<file path="config.mk">
export PLATFORM = asap7
export DESIGN_NAME = riscv_fetch_unit
export DESIGN_NICKNAME = d
export VERILOG_FILES = /design/src/rtl/riscv_fetch_unit.sv
export SDC_FILE = /design/constraint.sdc
export NUM_CORES = 1
export LEC_CHECK = 0
export BUFFER_PORTS_ARGS = -buffer_cell BUFx2_ASAP7_75t_R
export CAP_MARGIN = 0
export CORE_ASPECT_RATIO = 1.75
export CORE_UTILIZATION = 25
export CORNER = BC
export CTS_CLUSTER_SIZE = 8
export DETAILED_ROUTE_END_ITERATION = 8
export PLACE_DENSITY = 0.44
export SKIP_LAST_GASP = 1
export SYNTH_ARGS = -nofsm -noshare
export SYNTH_HDL_FRONTEND = slang
export SYNTH_SLANG_ARGS = --single-unit
</file>
<file path="constraint.sdc">
# times in ps, capacitances in fF
create_clock -name clk -period 555 [get_ports clk]
set_clock_uncertainty 15 [all_clocks]
set_input_delay 55.5 -clock clk [delete_from_list [all_inputs] [get_ports clk]]
set_output_delay 55.5 -clock clk [all_outputs]
set_load 5 [all_outputs]
</file>
<file path="src/rtl/riscv_fetch_unit.sv">
// rtl/riscv_fetch_unit.sv - instruction fetch stage with prefetch FIFO, redirect/flush and PC wrap
module riscv_fetch_unit #(
   parameter int ADDR_W     = 8,
   parameter int DATA_W     = 32,
   parameter int FIFO_DEPTH = 4,
   parameter int RESET_PC   = 0,
   parameter int PC_STEP    = 4
) (
   input  logic              clk,
   input  logic              res_n,
   input  logic              fetch_en,
   output logic [ADDR_W-1:0] i_addr,
   output logic              i_req,
   input  logic [DATA_W-1:0] i_datain,
   input  logic              redirect,
   input  logic [ADDR_W-1:0] redirect_pc,
   output logic              if_valid,
   input  logic              if_ready,
   output logic [DATA_W-1:0] if_instr,
   output logic [ADDR_W-1:0] if_pc,
   output logic              fifo_full
);

   localparam int PTR_W = (FIFO_DEPTH > 1) ? $clog2(FIFO_DEPTH) : 1;
   localparam int CNT_W = PTR_W + 1;

   localparam logic [ADDR_W-1:0] STEP     = ADDR_W'(PC_STEP);
   localparam logic [ADDR_W-1:0] LOW_MASK = ADDR_W'(PC_STEP - 1);
   localparam logic [ADDR_W-1:0] RST_PC   = ADDR_W'(RESET_PC);
   localparam logic [CNT_W:0]    OCC_MAX  = (CNT_W + 1)'(FIFO_DEPTH);
   localparam logic [CNT_W-1:0]  CNT_MAX  = CNT_W'(FIFO_DEPTH);

   localparam logic [1:0] S_IDLE  = 2'd0;
   localparam logic [1:0] S_RUN   = 2'd1;
   localparam logic [1:0] S_FLUSH = 2'd2;

   logic [1:0]        state_q, state_d;
   logic [ADDR_W-1:0] pc_q, pc_d;
   logic [ADDR_W-1:0] rsp_pc_q, rsp_pc_d;
   logic              inflight_q, inflight_d;
   logic              kill_q, kill_d;
   logic [PTR_W-1:0]  rd_ptr_q, rd_ptr_d;
   logic [PTR_W-1:0]  wr_ptr_q, wr_ptr_d;
   logic [CNT_W-1:0]  count_q, count_d;

   logic [DATA_W-1:0] instr_mem_q [FIFO_DEPTH];
   logic [ADDR_W-1:0] pc_mem_q    [FIFO_DEPTH];

   logic [CNT_W:0] occupancy;
   logic           issue;
   logic           push;
   logic           pop;

   // Reserve a slot for the in-flight response so the FIFO can never overflow.
   assign occupancy = {1'b0, count_q} + (CNT_W + 1)'(inflight_q);
   assign issue     = (state_q == S_RUN) && fetch_en && (occupancy < OCC_MAX);
   assign push      = inflight_q && !kill_q && !redirect;
   assign pop       = if_valid && if_ready;

   assign i_addr    = pc_q;
   assign i_req     = issue;
   assign if_valid  = (count_q != '0);
   assign if_instr  = instr_mem_q[rd_ptr_q];
   assign if_pc     = pc_mem_q[rd_ptr_q];
   assign fifo_full = (count_q == CNT_MAX);

   always_comb begin
      state_d = S_IDLE;
      case (state_q)
         S_IDLE:  state_d = fetch_en ? S_RUN : S_IDLE;
         S_RUN:   state_d = fetch_en ? S_RUN : S_IDLE;
         S_FLUSH: state_d = fetch_en ? S_RUN : S_IDLE;
         default: state_d = S_IDLE;
      endcase
      if (redirect) state_d = S_FLUSH;
   end

   always_comb begin
      pc_d       = pc_q;
      rsp_pc_d   = rsp_pc_q;
      inflight_d = issue;
      kill_d     = redirect;
      if (issue) begin
         pc_d     = pc_q + STEP;
         rsp_pc_d = pc_q;
      end
      if (redirect) pc_d = redirect_pc & ~LOW_MASK;
   end

   always_comb begin
      rd_ptr_d = rd_ptr_q;
      wr_ptr_d = wr_ptr_q;
      count_d  = count_q + CNT_W'(push) - CNT_W'(pop);
      if (push) wr_ptr_d = wr_ptr_q + PTR_W'(1);
      if (pop)  rd_ptr_d = rd_ptr_q + PTR_W'(1);
      if (redirect) begin
         rd_ptr_d = '0;
         wr_ptr_d = '0;
         count_d  = '0;
      end
   end

   always_ff @(posedge clk or negedge res_n) begin
      if (!res_n) begin
         state_q    <= S_IDLE;
         pc_q       <= RST_PC;
         rsp_pc_q   <= RST_PC;
         inflight_q <= 1'b0;
         kill_q     <= 1'b0;
         rd_ptr_q   <= '0;
         wr_ptr_q   <= '0;
         count_q    <= '0;
      end else begin
         state_q    <= state_d;
         pc_q       <= pc_d;
         rsp_pc_q   <= rsp_pc_d;
         inflight_q <= inflight_d;
         kill_q     <= kill_d;
         rd_ptr_q   <= rd_ptr_d;
         wr_ptr_q   <= wr_ptr_d;
         count_q    <= count_d;
      end
   end

   // Storage needs no reset: an empty count hides any stale entries.
   always_ff @(posedge clk) begin
      if (push) begin
         instr_mem_q[wr_ptr_q] <= i_datain;
         pc_mem_q[wr_ptr_q]    <= rsp_pc_q;
      end
   end

endmodule

</file>
==> flow_summary.ini <==
[outcome]
outcome = complete, no violations

[drt]
ant_nets = 0
drt-initial-drc-count = 137
wl_m2_um = 1040
wl_m3_um = 1160
dr_total_vias = 7390
wl_per_cell_um = 1.94
avgViaCountPerCell = 5.93
drt-total-wl_um = 2420
firstDrtPassIters = 4
drc = 0
highest_layer = M5
wl_m4_um = 145

[clock_tree]
cts_buffers = 17
clock_path_buffers = 2
clockRootBuffer = BUFx8
clock_sinks = 174
htree_num_levels = 4
ctsResizeCount = 0
postCtsSetupBuffers = 0
clk_latency_ps = 61
cts_tree = built
cts.clk_slew.worst_paths_ps = 11

[yosys]
synth.top_cells.by_area = DFFHQNx1 (39%), AO21x1 (16%), NOR2x1 (11%)
synth_fa_ha_area_frac = 0.00178
postSynthAreaPerCell_um2 = 0.126
synth_compound_area_frac = 0.236
synth_comb_area_leader = compound AO/OA/AOI/OAI gates
synth_commonest_cells = AO21x1 (207), DFFHQNx1 (152), NOR2x1 (138)
ys_seq_elements = 174
ys_seq_area_frac = 0.459
synth_top_area_share = 0.386
netlist_area_um2 = 115
synthDistinctLibCells = 27
yosysWarnings = 1
syn_inst = 908
yosysMostFrequentCell = AO21x1
synth_xor_area_frac = 0.00979
synth_top_area_cell = DFFHQNx1
async_reset_ff_frac = 0.126
synth_ff_type = DFFHQNx1
synthSimpleGateAreaFrac = 0.211

[finish]
areaGrowthSynthToFinish_pct = 17.0
drive_gt1_frac = 0.292
antenna_cells = 0
finalNetCount = 1071
final_area_um2 = 134

[die]
io_pins = 96
fp.dieArea_um2 = 552
die_x_um = 18.2
row_count = 104
start_util = 0.253
fp.coreArea_um2 = 453
die_h_um = 30.3

[critical_path]
critical_path_required_ps = 485
crit_chain = BUFx6f > NAND2x1 > OA211x2 > AO21x1 > BUFx2
slowest_stage = DFFASRHQNx1
worstSetupPathType = reg2out
arrival_ps = 310
max_stage_delay_ps = 100
cp-start-kind = flip-flop
worst-path-max-fanout = 57
cp-end-kind = output port

[pwr]
p_per_area_nw_per_um2 = 12500
p_leak_nw = 82.6
power_mw = 1.67
vdd_ir_drop_max_mv = 3.39

[sta]
tns_ps = 0
rsz0062_at_grt = no
max_freq_ghz = 2.63
tightestPinTransition_ps = 255
slew_violations = 0
slew_headroom = 0.203
hold_violations = 0
layout_min_cycle_time_ps = 380
setup_viol = 0
period_share = 0.685

[global_routing]
grt_pass1_vias = 7023
grt_overflow_total = 0
grt_pass1_wl_um = 3710
track_usage = 0.0545
grt_max_degree = 69

[job]
maxCapViolCount = 0

[placement]
gp_congestion = 0.508
placed_cell_area_um2 = 124
hpwl_um = 1460
port_buffers = 89

[hold_path]
hp-class = in2reg
[layout make-up]
cell class,instances,area (µm²)
clock buffer,24,6.23
inverter,99,4.37
sequential,174,52.7
fill,2138,319
multi-input combinational,568,52.6
tap,208,6.07
tie,26,1.14
timing repair buffer,139,10.4
clock inverter,8,0.685
[routing by layer]
metal	up-vias	GRT usage
M1	3138	-
M2	4008	0.120
M3	198	0.108
M4	46	0.0195
M5	0	0.0188
M6	0	0
M7	-	0
[per-stage QoR]
step,cells,hold slack (ps),utilization,worst slack (ps)
after floorplan,932,20.5,-,289
after global placement,1171,21.2,0.274,225
after detailed placement,1171,21.6,0.274,226
after CTS,1246,1.02,0.296,176
after global routing,1246,1.70,0.296,165
final,1246,4.66,0.296,175
[critical path: cells and delay by family (launching register included)]
family | cells | cell delay, ps
flip-flops | 1 | 100
AO/OA/AOI/OAI | 2 | 34
AND/OR/NAND/NOR | 1 | 23
buffers and inverters | 2 | 65
[sequential cells by signal, summed over array words and instances, names as in the netlist]
name	cells
pc_mem_q	24
i_addr	6
kill_q	1
rsp_pc_q	6
instr_mem_q	128
inflight_q	1
count_q	3
state_q	1
wr_ptr_q	2
rd_ptr_q	2
[report_power, final]
part	switching (mW)	total [mW]	leakage (nW)	internal [mW]
combinational	0.310	0.563	52.8	0.253
sequential	0.0417	0.579	23.2	0.538
clock	0.208	0.530	6.62	0.322
[path summary, 6_finish.rpt]
path / from / endpoint / slack (ps) / cells after the start
worst min register to register: pc_mem_q[1][2] / pc_mem_q[1][2] / 22 / 1
max in group asynchronous: res_n / rd_ptr_q[1] / 471 / 4
worst min-delay path: redirect_pc[5] / i_addr[5] / 5 / 3
min in group asynchronous: res_n / i_addr[2] / 7 / 3
worst max register to register: inflight_q / instr_mem_q[3][22] / 260 / 5
worst max-delay path: rd_ptr_q[0] / if_instr[24] / 175 / 5
[logic make-up (layout without fill, tap and decap cells)]
kind of cell,Yosys count,after routing
AOI/OAI and AO/OA,287,287
and+or+nand+nor,273,273
DFF,174,174
buffers and inverters,164,270
xor gates and xnor gates,7,7
other,2,26
adders and majority gates,1,1
[cells in the final DEF (no fill, tap or decap)]
cell	count
DFFHQNx1	152
BUFx2	135
INVx5	1
INVx4	5
OR3x1	3
AO22x1	1
OAI21x1	2
AOI21x1	6
NOR3x1	2
INVx1	96
OA21x2	27
INVx2	3
AO21x1	207
AND4x1	1
AND4x2	3
AND2x2	45
DFFASRHQNx1	22
OR4x1	4
BUFx8	5
AND3x1	4
FAx1	1
TIELOx1	4
TIEHIx1	22
OR2x2	3
BUFx6f	2
NOR2x1	138
XNOR2x2	7
OA211x2	44
NAND2x1	68
INVx3	2
BUFx3	5
BUFx16f	16
OR5x1	2
[repair_timing]
item,in CTS,in global routing
hold buffers,43,0
endpoints found under the setup margin,0,0
endpoints found under the hold margin,126,0
Note: power is estimated with default switching activity, not from simulation.
